$ cat src/rtl/drum_accumulator.sv
// Saturating frame accumulator behind the DRUM multiplier: sums LEN (or fewer,
// on in_last) unsigned products and presents sum/count/saturation on a held handshake.
module drum_accumulator #(
  parameter int N_BITS = 4,
  parameter int M_BITS = 4,
  parameter int P_W    = N_BITS + M_BITS,
  parameter int ACC_W  = 16,
  parameter int LEN    = 4,
  parameter int CNT_W  = $clog2(LEN + 1)
) (
  input  logic             clk,
  input  logic             rst,
  input  logic             in_valid,
  output logic             in_ready,
  input  logic [P_W-1:0]   in_product,
  input  logic             in_last,
  output logic             out_valid,
  input  logic             out_ready,
  output logic [ACC_W-1:0] out_sum,
  output logic [CNT_W-1:0] out_count,
  output logic             out_sat
);

  typedef enum logic {ACCUM, HOLD} state_t;

  localparam logic [CNT_W-1:0] LAST_CNT = CNT_W'(LEN - 1);

  state_t           state;
  state_t           state_next;
  logic [ACC_W-1:0] acc;
  logic [CNT_W-1:0] cnt;
  logic             sat;
  logic [ACC_W:0]   sum_wide;
  logic [ACC_W-1:0] acc_next;
  logic             overflow;
  logic             take;
  logic             close;

  // One guard bit catches the carry out; a carry clamps the sum to all ones.
  always_comb begin
    sum_wide = {1'b0, acc} + (ACC_W + 1)'(in_product);
    overflow = sum_wide[ACC_W];
    acc_next = overflow ? '1 : sum_wide[ACC_W-1:0];
  end

  assign in_ready = (state == ACCUM);
  assign take     = in_valid & in_ready;
  assign close    = take & ((cnt == LAST_CNT) | in_last);

  always_ff @(posedge clk or posedge rst) begin
    if (rst) begin
      state <= ACCUM;
    end else begin
      state <= state_next;
    end
  end

  always_comb begin
    state_next = state;
    case (state)
      ACCUM: if (close) state_next = HOLD;
      HOLD:  if (out_valid & out_ready) state_next = ACCUM;
      default: state_next = ACCUM;
    endcase
  end

  // Closing transfer publishes the updated totals and restarts the frame in one edge.
  always_ff @(posedge clk or posedge rst) begin
    if (rst) begin
      acc       <= '0;
      cnt       <= '0;
      sat       <= 1'b0;
      out_valid <= 1'b0;
      out_sum   <= '0;
      out_count <= '0;
      out_sat   <= 1'b0;
    end else begin
      if (close) begin
        out_sum   <= acc_next;
        out_count <= cnt + 1'b1;
        out_sat   <= sat | overflow;
        out_valid <= 1'b1;
        acc       <= '0;
        cnt       <= '0;
        sat       <= 1'b0;
      end else if (take) begin
        acc <= acc_next;
        cnt <= cnt + 1'b1;
        sat <= sat | overflow;
      end
      if (out_valid & out_ready) begin
        out_valid <= 1'b0;
      end
    end
  end

endmodule

$ cat config.mk
export PLATFORM = ihp-sg13g2
export DESIGN_NAME = drum_accumulator
export DESIGN_NICKNAME = d
export VERILOG_FILES = /design/src/rtl/drum_accumulator.sv
export SDC_FILE = /design/constraint.sdc
export NUM_CORES = 1
export LEC_CHECK = 0
export BUFFER_PORTS_ARGS = -buffer_cell sg13g2_buf_4
export CAP_MARGIN = 10
export CORE_MARGIN = 35
export CORE_UTILIZATION = 30
export DETAILED_ROUTE_END_ITERATION = 12
export SLEW_MARGIN = 20
export SYNTH_ARGS = -nofsm -noshare
export SYNTH_HDL_FRONTEND = slang
export SYNTH_SLANG_ARGS = --single-unit
$ cat constraint.sdc
create_clock -name clk -period 2.8 [get_ports clk]
set_clock_uncertainty 0.15 [all_clocks]
set_input_delay 0.14 -clock clk [delete_from_list [all_inputs] [get_ports clk]]
set_output_delay 0.14 -clock clk [all_outputs]
set_load 0.02 [all_outputs]
After elaboration in Yosys (flattened, before gate mapping)
Index checks and enable logic that the tools add are counted.

operators by class
  add/subtract/negate cells = 2
  equality and inequality tests = 1
  multiplexer cells = 12
  bitwise gates (word level) = 6
  reduce and logical (&&, ||, !) cells = 2

operators with widths
  kind                 number
  $mux 16              3
  $add 16x8->17        1
  $mux 1               6
  $mux 3               2
  $reduce_bool 2->1    2
  $add 3x1->3 const B  1
  $and 1x1->1          3
  $eq 3x2->1 const B   1
  $or 1x1->1           2
  $pmux 1 s2           1
  $not 1->1            1

storage, ports and cells
  bits in registers = 42
  input port bits = 13
  logic and storage cells = 31

Depth between registers and ports, before layout
Gate-level depths: netlist of run 1.

  depth after elaboration = 5
  gate-level depth with buffers = 9
  gate-level depth less buffers = 7

Least setup slack after synthesis of run 1
OpenSTA, ideal clock, no wires.

  kind = register -> register
  from = register acc[1]
  to = register acc[1]
  library setup time = 131 ps
  arrival = 1209 ps
  required time = 2519 ps
  slack = 1310 ps
  stages on the path, launching flop included = 9
  path buffers = 1
  cell sequence = dfrbpq_1 a22oi_1 o21ai_1 a221oi_1 or2_2 a21oi_2 buf_8 o21ai_1 a22oi_1

between the ends
  longest elaborated chain between the ends = 4

ends and longest elaborated chain
  element                 line  text
  from (decl)             30    logic [ACC_W-1:0] acc;
  from (signal assigned)  87    acc <= acc_next;
  $add 16x8->17           41    sum_wide = {1'b0, acc} + (ACC_W + 1)'(in_product);
  $mux 16                 43    acc_next = overflow ? '1 : sum_wide[ACC_W-1:0];
  $mux 16                 86    end else if (take) begin
  $mux 16                 78    if (close) begin

Every way passes these cells. The select of a mux whose other input is x is not followed.
A chain may end at the register's enable or synchronous reset.

Final worst setup path of run 1
  from = input port in_product[0]
  to = register acc[0]

between the ends
  longest elaborated chain between the ends = 4

ends and longest elaborated chain
  element        line  text
  from (decl)    15    input logic [P_W-1:0] in_product,
  $add 16x8->17  41
  $mux 16        43
  $mux 16        86
  $mux 16        78

Every way passes these cells. The select of a mux whose other input is x is not followed.

==> results of run 1 <==
[sequential cells by signal, summed over array words and instances (netlist names)]
| register | count |
|---|---|
| cnt | 3 |
| acc | 16 |
| out_sat | 1 |
| sat | 1 |
| out_count | 3 |
| state | 1 |
| out_sum | 16 |
| out_valid | 1 |
[power by group]
part	internal (W)	total [W]	switching [W]
clock	0.000124	0.000264	0.000139
combinational	0.000352	0.000794	0.000443
sequential	0.00110	0.00121	0.000117
[kinds of logic (layout without fill, tap and decap cells)]
family	count (synthesis)	count (layout)	share of synthesized area, %
DFF	42	42	45.7
muxes	4	4	1.61
AOI/OAI and AO/OA	92	92	20.7
and+or+nand+nor	107	107	21.6
buffers and inverters	39	97	5.88
xor gates and xnor gates	14	14	4.51
[per-stage QoR]
stage	hold WS [ns]	utilization, %	total power (W)
finish	0.101	36.4	0.00227
global route	0.106	36.4	0.00241
CTS	0.0787	36.4	0.00230
detailed placement	0.132	35.0	0.00203
global placement	0.132	35.0	0.00202
floorplan	0.112	-	0.00172
[critical path, delay by kind of cell]
family | cells | cell delay (ns)
buffers and inverters | 3 | 0.62
AOI/OAI and AO/OA | 6 | 0.93
and+or+nand+nor | 1 | 0.21
[placed cells by master (no fill, tap or decap), types with 4 or more instances in the layout]
master and count:
nor3_1 16, xnor2_1 11, and4_1 6, dfrbpq_1 42, inv_1 33, a21o_1 5
a22oi_1 15, o21ai_1 35, nor2b_1 5, or2_1 4, nand2b_1 5, nand3_1 5
and2_1 10, buf_1 17, nor2_1 19, a21oi_1 27, mux2_1 4, nand2_1 23
buf_4 43, a221oi_1 7
[metal layers]
metal	global-route usage, %	wire length (um)	part of all wire [%]	vias to the layer above
Metal3	5.41	4160	47	32
Metal5	0	0	0	-
Metal2	8.00	4650	52	1032
Metal4	0	107	1.2	0
Metal1	-	-	-	1193
[path summary, 6_finish.rpt]
path | end | cells after the start | from | slack [ns]
max reg2reg | acc[1] | 9 | acc[4] | 0.88
max in group asynchronous | acc[0] | 4 | rst | 1.86
min | acc[6] | 4 | in_product[6] | 0.10
max | acc[0] | 10 | in_product[0] | 0.85
min reg2reg | out_count[1] | 2 | out_count[1] | 0.14
min in group asynchronous | out_sum[11] | 2 | rst | 0.11
[cell type report]
cell class              instances  share of cell area (%)
flip-flops and latches         42                    39.4
clock buffers                   9                    2.50
clock inverters                 6                   0.625
inverters                      27                    2.81
repair buffers                 55                    12.9
multi-input cells             217                    41.8
==> flow_metrics.py, run 1 <==
metrics = {
    "global_routing": {
        "antenna_found_initial": 0,
        "grt_usage_pct": 3.29,
        "grt_pass1_vias": 2229,
        "grt-ovfl-total": 0,
        "grt_max_degree": 9,
        "grt_first_pass_wirelength_um": 14000,
    },
    "critical_path": {
        "path_max_fanout": 8,
        "critPathCaptureType": "flip-flop",
        "critPathArrivalTime_ns": 1.89,
        "startpoint_type": "input pin",
        "worst_path_max_delay_cell": "dlygate4sd3_1",
        "crit_chain": "dlygate4sd3_1 -> buf_4 -> a22oi_1 -> o21ai_1 -> a221oi_1 -> or2_2 -> a21oi_2 -> buf_1 -> o21ai_1 -> a22oi_1",
        "required_ns": 2.75,
        "cpPeakStageDelay_ns": 0.36,
        "crit_type": "in -> reg",
    },
    "floorplanning": {
        "die_area_mm2": 0.0371,
        "tap_cells": 0,
        "die_w_um": 193,
        "core_area_mm2": 0.0143,
        "row_count": 31,
        "io_pins": 35,
        "chipHeight_um": 193,
        "start_util_pct": 31.4,
    },
    "clocking": {
        "cts_hold_buf": 3,
        "cts_setup_buffers": 0,
        "cts.clk_slew.worst_paths_ns": 0.05,
        "cts_sinks": 42,
        "cts_max_level": 3,
        "cts_tree": "built",
        "cts_resized": 0,
        "clockBufferDepth": 2,
        "clk-insertion-delay-late_ns": 0.23,
        "cts_buffers": 9,
        "cts_root_buf": "buf_4",
    },
    "place": {
        "placed_area_mm2": 0.00501,
        "gp_congestion": 0.494,
        "place_hpwl_um": 7080,
        "place_ws_ns": 0.914,
        "portBuffers": 34,
        "post-place-cells": 338,
    },
    "cells_and_area": {
        "seq_area_mm2": 0.00206,
        "multiInputGateArea_mm2": 0.00218,
        "layout-drive-gt1-share_pct": 15.2,
        "insertedDiodeCount": 0,
        "area_delta_synth_final_pct": 16.0,
        "fin_nets": 365,
        "fillers": 915,
        "finalNonFillerCells": 356,
        "stdcell_area_mm2": 0.00523,
    },
    "sta": {
        "period_share_pct": 69.5,
        "rsz0062_at_grt": "false",
        "final.setup.tns_ns": 0,
        "drv_fanout": 0,
        "relSlewSlack_pct": 87.7,
        "slew_viol_final": 0,
        "fin_crit_ns": 1.95,
        "fmax_mhz": 514,
        "setup_ws_ns": 0.854,
        "hold_viol": 0,
        "finalSetupViolCount": 0,
        "worst_pin_slew_ns": 0.307,
    },
    "yosys": {
        "synth_area_leaders": "dfrbpq_1, o21ai_1, a21oi_1",
        "ys_seq_area_share_pct": 45.7,
        "syn_area_mm2": 0.00451,
        "synthMostInstantiatedCell": "dfrbpq_1",
        "synthTopCellsByCount": "dfrbpq_1, o21ai_1, a21oi_1, inv_1, nand2_1",
        "synth_top_area_share_pct": 45.7,
        "synthCells": 298,
        "synth.avg_cell_area_um2": 15.1,
        "synth_cell_types": 33,
        "ys_ff_latch": 42,
        "synth_fp_nets": 311,
        "ys_warn_count": 1,
        "synthFlopType": "dfrbpq_1",
        "yosysTopAreaCell": "dfrbpq_1",
    },
    "worst_hold_path": {
        "hp-class": "in -> reg",
    },
    "drt": {
        "final_antenna_net_count": 0,
        "drc": 0,
        "route.vias.total": 2257,
        "drt_iter0_drc": 88,
        "drtPass1Iterations": 4,
        "drt-total-wl_um": 8910,
        "viasPerCell": 6.34,
        "wl_per_cell_um": 25.0,
    },
    "power": {
        "vdd.ir_drop.worst_v": 0.00819,
        "leakage_nw": 595,
        "power.density_mw_per_mm2": 435,
    },
    "status": {
        "status": "completed",
    },
    "flow_run": {
        "maxCapViolCount": 0,
    },
}
No activity file was read; power rests on OpenSTA's default activity.
==> run 2: changes to the inputs <==
Settings changed: ABC_AREA from default to 1.
Clock period 2.8 ns to 1.8 ns, I/O delays scaled along.
==> run 2 against run 1 <==
  * Sequential power grew 45%
  * Cell area shrank 6.3%
  * Register-to-register slack lost 0.83 ns
  * Sequential share of layout area grew 2.7 points
  * First-iteration DRC count shrank 44%
  * Count of clock-buffer cells in the layout is the same
  * Global-route usage shrank 0.12 points
  * Via count shrank 17%
  * Sequential cell count is the same
  * Synthesized cell count shrank 8.4%
  * Non-clock buffer count grew 8
  * Wire length shrank 12%
==> flow_metrics.py, run 2 <==
metrics = {
    "status": {
        "status": "completed",
    },
    "critical_path": {
        "critPathCaptureType": "flip-flop",
        "critPathArrivalTime_ns": 1.70,
        "path_max_fanout": 5,
        "crit_type": "reg -> reg",
        "required_ns": 1.75,
        "reg2reg_depth": 15,
        "startpoint_type": "flip-flop",
    },
    "global_routing": {
        "grt_usage_pct": 3.17,
        "antenna_found_initial": 0,
        "grt-ovfl-total": 0,
        "grt_first_pass_wirelength_um": 12100,
        "grt_max_degree": 9,
        "grt_pass1_vias": 1993,
    },
    "floorplanning": {
        "die_area_mm2": 0.0338,
        "tap_cells": 0,
        "io_pins": 35,
        "start_util_pct": 31.3,
        "chipHeight_um": 184,
        "die_w_um": 184,
        "row_count": 29,
        "core_area_mm2": 0.0125,
    },
    "sta": {
        "period_share_pct": 97.1,
        "drv_fanout": 0,
        "hold_viol": 0,
        "relSlewSlack_pct": 90.6,
        "slew_viol_final": 0,
        "rsz0062_at_grt": "true",
        "fin_crit_ns": 1.75,
        "fmax_mhz": 572,
        "finalSetupViolCount": 0,
        "worst_pin_slew_ns": 0.235,
    },
    "drt": {
        "drt-total-wl_um": 7810,
        "route.vias.total": 1880,
        "final_antenna_net_count": 0,
        "drt_iter0_drc": 49,
        "wl_per_cell_um": 22.7,
        "drtPass1Iterations": 4,
        "drc": 0,
        "viasPerCell": 5.47,
    },
    "yosys": {
        "synth_fp_nets": 286,
        "yosysTopAreaCell": "dfrbpq_1",
        "ys_warn_count": 1,
        "ys_seq_area_share_pct": 52.8,
        "ys_ff_latch": 42,
        "synthFlopType": "dfrbpq_1",
        "synth_area_leaders": "dfrbpq_1, nand2_1, o21ai_1",
        "synthMostInstantiatedCell": "nand2_1",
        "syn_area_mm2": 0.00390,
        "synthCells": 273,
        "synth_cell_types": 21,
        "synth_top_area_share_pct": 52.8,
        "synthTopCellsByCount": "nand2_1, inv_1, dfrbpq_1, o21ai_1, nand3_1",
        "synth.avg_cell_area_um2": 14.3,
    },
    "power": {
        "clkPwrFrac_pct": 13.3,
        "p_comb_share_pct": 31.1,
        "leakage_nw": 495,
        "p_sw_share_pct": 27.9,
        "power.switching_w": 0.000880,
        "p_seq_share_pct": 55.6,
        "p_int_w": 0.00227,
        "power.density_mw_per_mm2": 644,
        "vdd.ir_drop.worst_v": 0.00728,
    },
    "place": {
        "place_hpwl_um": 6090,
        "portBuffers": 34,
        "gp_congestion": 0.490,
        "placed_area_mm2": 0.00450,
    },
    "clocking": {
        "clk-insertion-delay-late_ns": 0.23,
        "cts_max_level": 3,
        "cts_buffers": 9,
        "cts_sinks": 42,
        "clockBufferDepth": 2,
        "cts_root_buf": "buf_4",
        "cts.clk_slew.worst_paths_ns": 0.05,
        "cts_tree": "built",
    },
    "cells_and_area": {
        "reg.largest.list": "acc x16, out_sum x16",
        "stdcell_area_mm2": 0.00490,
        "utilization_pct": 39.3,
        "mostFrequentLayoutCells": "nand2_1, inv_1, buf_4",
        "fin_nets": 353,
        "area_delta_synth_final_pct": 25.7,
        "fillers": 811,
        "insertedDiodeCount": 0,
        "final_common_cell": "nand2_1",
        "layout-drive-gt1-share_pct": 25.3,
    },
    "worst_hold_path": {
        "hp-class": "in -> reg",
        "holdPathStages": 5,
    },
    "flow_run": {
        "maxCapViolCount": 0,
    },
}
## run 2: cell types whose count changed in the layout (fill, tap and decap cells not counted), moves of 7 or more
| cell | delta |
|---|---|
| and2_1 | -10 |
| nor2_1 | -10 |
| nand2_2 | +30 |
| a22oi_1 | -15 |
| nand2_1 | +40 |
| nand3_1 | +8 |
| nor3_1 | -15 |
| inv_1 | +18 |
| a21oi_1 | -20 |
| a221oi_1 | -7 |
## run 2: repair_timing
action	CTS	global route
hold buffers	2	0
gates cloned	0	0
setup endpoints to repair	1	34
resized for setup	1	37
endpoints found under the hold margin	3	0
pin swaps	1	7
setup buffers	0	6
## run 2: routing by layer
layer	track usage, %	routed length (um)	vias to the layer above
Metal1	-	-	1014
Metal2	7.67	4230	847
Metal3	5.24	3530	19
Metal4	0	49	0
Metal5	0	0	-
## run 2: critical path, stage by stage, from the launching register on
cell	delay, ns
dfrbpq_2	0.20
nand2_2	0.05
o21ai_1	0.16
nand2_2	0.08
nand3_1	0.06
nand3_1	0.10
nand2_1	0.07
nand3_1	0.10
nand2_2	0.05
nand3_1	0.12
nor2b_2	0.11
nand2_2	0.10
buf_8	0.10
nand2_1	0.05
nand2_2	0.06
o21ai_1	0.05
## run 2: kinds of logic after synthesis
family          synth area share [%]
mux                            0.466
compound gates                  9.40
flops                           52.8
simple gates                    25.3
xor+xnor                        4.10
buf+inv                         7.91
## run 2: final cells by class
| class | instances | area (um2) | share of cell area [%] |
|---|---|---|---|
| Clock buffer | 9 | 131 | 2.67 |
| Clock inverter | 6 | 32.7 | 0.667 |
| Inverter | 46 | 256 | 5.22 |
| Multi-Input combinational cell | 178 | 1630 | 33.3 |
| Sequential cell | 42 | 2060 | 42.1 |
| Timing Repair Buffer | 63 | 786 | 16.0 |
## run 2: path summary, 6_finish.rpt
check                              start     endpoint  slack (ns)
setup / recovery                  acc[0]   out_sum[1]        0.05
hold / removal             in_product[0]       acc[0]        0.02
setup reg to reg                  acc[0]   out_sum[1]        0.05
hold reg to reg              out_sum[13]  out_sum[13]        0.15
max in group asynchronous            rst   out_sum[8]        0.96
min in group asynchronous            rst       acc[0]        0.07
## run 2: metrics by stage
step	cells	power (W)	setup TNS [ns]	hold slack (ns)	setup WS [ns]
after floorplan	273	0.00229	0	0.0789	0.127
after detailed placement	321	0.00268	0	0.139	0.00874
final	344	0.00315	0	0.0241	0.0519
after global placement	321	0.00266	0	0.118	0.0976
after global routing	344	0.00335	-2.06	0.0216	-0.0918
after CTS	338	0.00311	0	0.00667	0.0184
## run 2: power groups by stage
stage | clock network, W | registers (W) | logic (W)
2_1_floorplan | 0 | 0.00183 | 0.000452
3_3_place_gp | 0 | 0.00176 | 0.000902
3_5_place_dp | 0 | 0.00177 | 0.000911
4_1_cts | 0.000436 | 0.00175 | 0.000920
5_1_grt | 0.000474 | 0.00177 | 0.00110
6_report | 0.000421 | 0.00175 | 0.000979
==> run 3: changes to the inputs <==
Settings changed: ABC_AREA 1 to default.
==> run 3 against run 2 <==
  * First-iteration DRC count is 43% higher
  * Utilization is 2.2 points lower
  * Wire length is 20% higher
  * Hold slack better by 0.027 ns
  * Critical path depth is 6 lower
==> flow_metrics.py, run 3 (synthesized netlist as in run 1, its figures left out) <==
metrics = {
    "status": {
        "status": "completed",
    },
    "place": {
        "place_ws_ns": 0.0588,
        "place_hpwl_um": 7450,
        "portBuffers": 34,
        "placed_area_mm2": 0.00508,
        "gp_congestion": 0.493,
    },
    "drt": {
        "drt-total-wl_um": 9340,
        "drc": 0,
        "viasPerCell": 6.23,
        "wl_per_cell_um": 25.4,
        "route.vias.total": 2291,
        "drtPass1Iterations": 4,
        "drt_iter0_drc": 70,
        "final_antenna_net_count": 0,
    },
    "floorplanning": {
        "die_area_mm2": 0.0371,
        "row_count": 31,
        "tap_cells": 0,
        "die_w_um": 193,
        "core_area_mm2": 0.0143,
        "chipHeight_um": 193,
        "start_util_pct": 31.4,
        "io_pins": 35,
    },
    "critical_path": {
        "path_max_fanout": 5,
        "critPathArrivalTime_ns": 1.59,
        "startpoint_type": "flip-flop",
        "crit_type": "reg -> reg",
        "critPathCaptureType": "flip-flop",
        "reg2reg_slack_ns": 0.14,
        "required_ns": 1.74,
    },
    "global_routing": {
        "grt_pass1_vias": 2350,
        "grt_max_degree": 9,
        "grt_first_pass_wirelength_um": 14700,
        "grt-ovfl-total": 0,
        "grt_usage_pct": 3.47,
        "antenna_found_initial": 0,
    },
    "cells_and_area": {
        "fin_nets": 377,
        "area_delta_synth_final_pct": 18.2,
        "layout-drive-gt1-share_pct": 15.5,
        "reg.largest.list": "acc x16, out_sum x16",
        "final_common_cell": "buf_4",
        "insertedDiodeCount": 0,
        "mostFrequentLayoutCells": "buf_4, dfrbpq_1, o21ai_1",
        "stdcell_area_mm2": 0.00532,
        "utilization_pct": 37.1,
    },
    "clocking": {
        "cts_max_level": 3,
        "cts_buffers": 9,
        "cts.clk_slew.worst_paths_ns": 0.05,
        "cts_root_buf": "buf_4",
        "cts_tree": "built",
        "cts_sinks": 42,
        "clk-insertion-delay-late_ns": 0.23,
        "clockBufferDepth": 2,
    },
    "power": {
        "power.density_mw_per_mm2": 670,
        "vdd.ir_drop.worst_v": 0.00565,
        "leakage_nw": 583,
        "finalPower_w": 0.00357,
    },
    "worst_hold_path": {
        "hp-class": "in -> reg",
    },
    "sta": {
        "drv_fanout": 0,
        "slew_viol_final": 0,
        "fin_crit_ns": 1.66,
        "finalSetupViolCount": 0,
        "final.setup.tns_ns": 0,
        "period_share_pct": 92.0,
        "setup_ws_ns": 0.144,
        "worst_pin_slew_ns": 0.258,
        "hold_viol": 0,
        "relSlewSlack_pct": 89.7,
        "fmax_mhz": 604,
        "rsz0062_at_grt": "false",
    },
    "flow_run": {
        "maxCapViolCount": 0,
    },
}
-- run 3: power breakdown --
group	switching, W	internal (W)	total [W]
combinational	0.000712	0.000566	0.00128
clock	0.000218	0.000194	0.000412
sequential	0.000174	0.00170	0.00188
-- run 3: worst paths after layout --
| kind | startpoint | to | cells past startpoint |
|---|---|---|---|
| min in group asynchronous | rst | acc[12] | 2 |
| max reg2reg | acc[1] | acc[4] | 9 |
| max in group asynchronous | rst | out_sum[15] | 3 |
| min reg2reg | out_count[1] | out_count[1] | 2 |
| max | acc[1] | acc[4] | 9 |
| min | in_product[0] | out_sum[0] | 4 |
-- run 3: routing by layer --
layer	wire (um)	GRT usage (%)	vias up
Metal5	28	0	-
Metal4	171	0	2
Metal3	4280	5.99	42
Metal2	4860	8.09	1035
Metal1	-	-	1212
-- run 3: timing repair --
action                                  in CTS  in global routing
endpoints found under the setup margin       0                 11
hold endpoints to repair                     6                  0
resized for setup                            0                  1
setup buffers                                0                  3
hold buffers                                 3                  0
-- run 3: final cells by class --
cell class	count	area, um2
Clock buffer	9	131
Clock inverter	6	32.7
Timing Repair Buffer	67	766
Sequential cell	42	2060
Fill cell	948	9020
Inverter	27	147
Multi-Input combinational cell	217	2190
-- run 3: stage by stage --
step / instances / hold slack, ns
6_report: 368 / 0.0511
5_1_grt: 368 / 0.0604
4_1_cts: 365 / 0.0309
3_5_place_dp: 347 / 0.128
3_3_place_gp: 347 / 0.124
2_1_floorplan: 298 / 0.0646
-- run 3: worst max-delay path, cell delays in order, from the launching register on --
cell and delay, ns:
dfrbpq_1 0.23, a22oi_1 0.14, nor3_1 0.14, a221oi_1 0.11, buf_2 0.12, or2_2 0.17
a21oi_2 0.12, buf_1 0.13, o21ai_1 0.08, a221oi_1 0.13
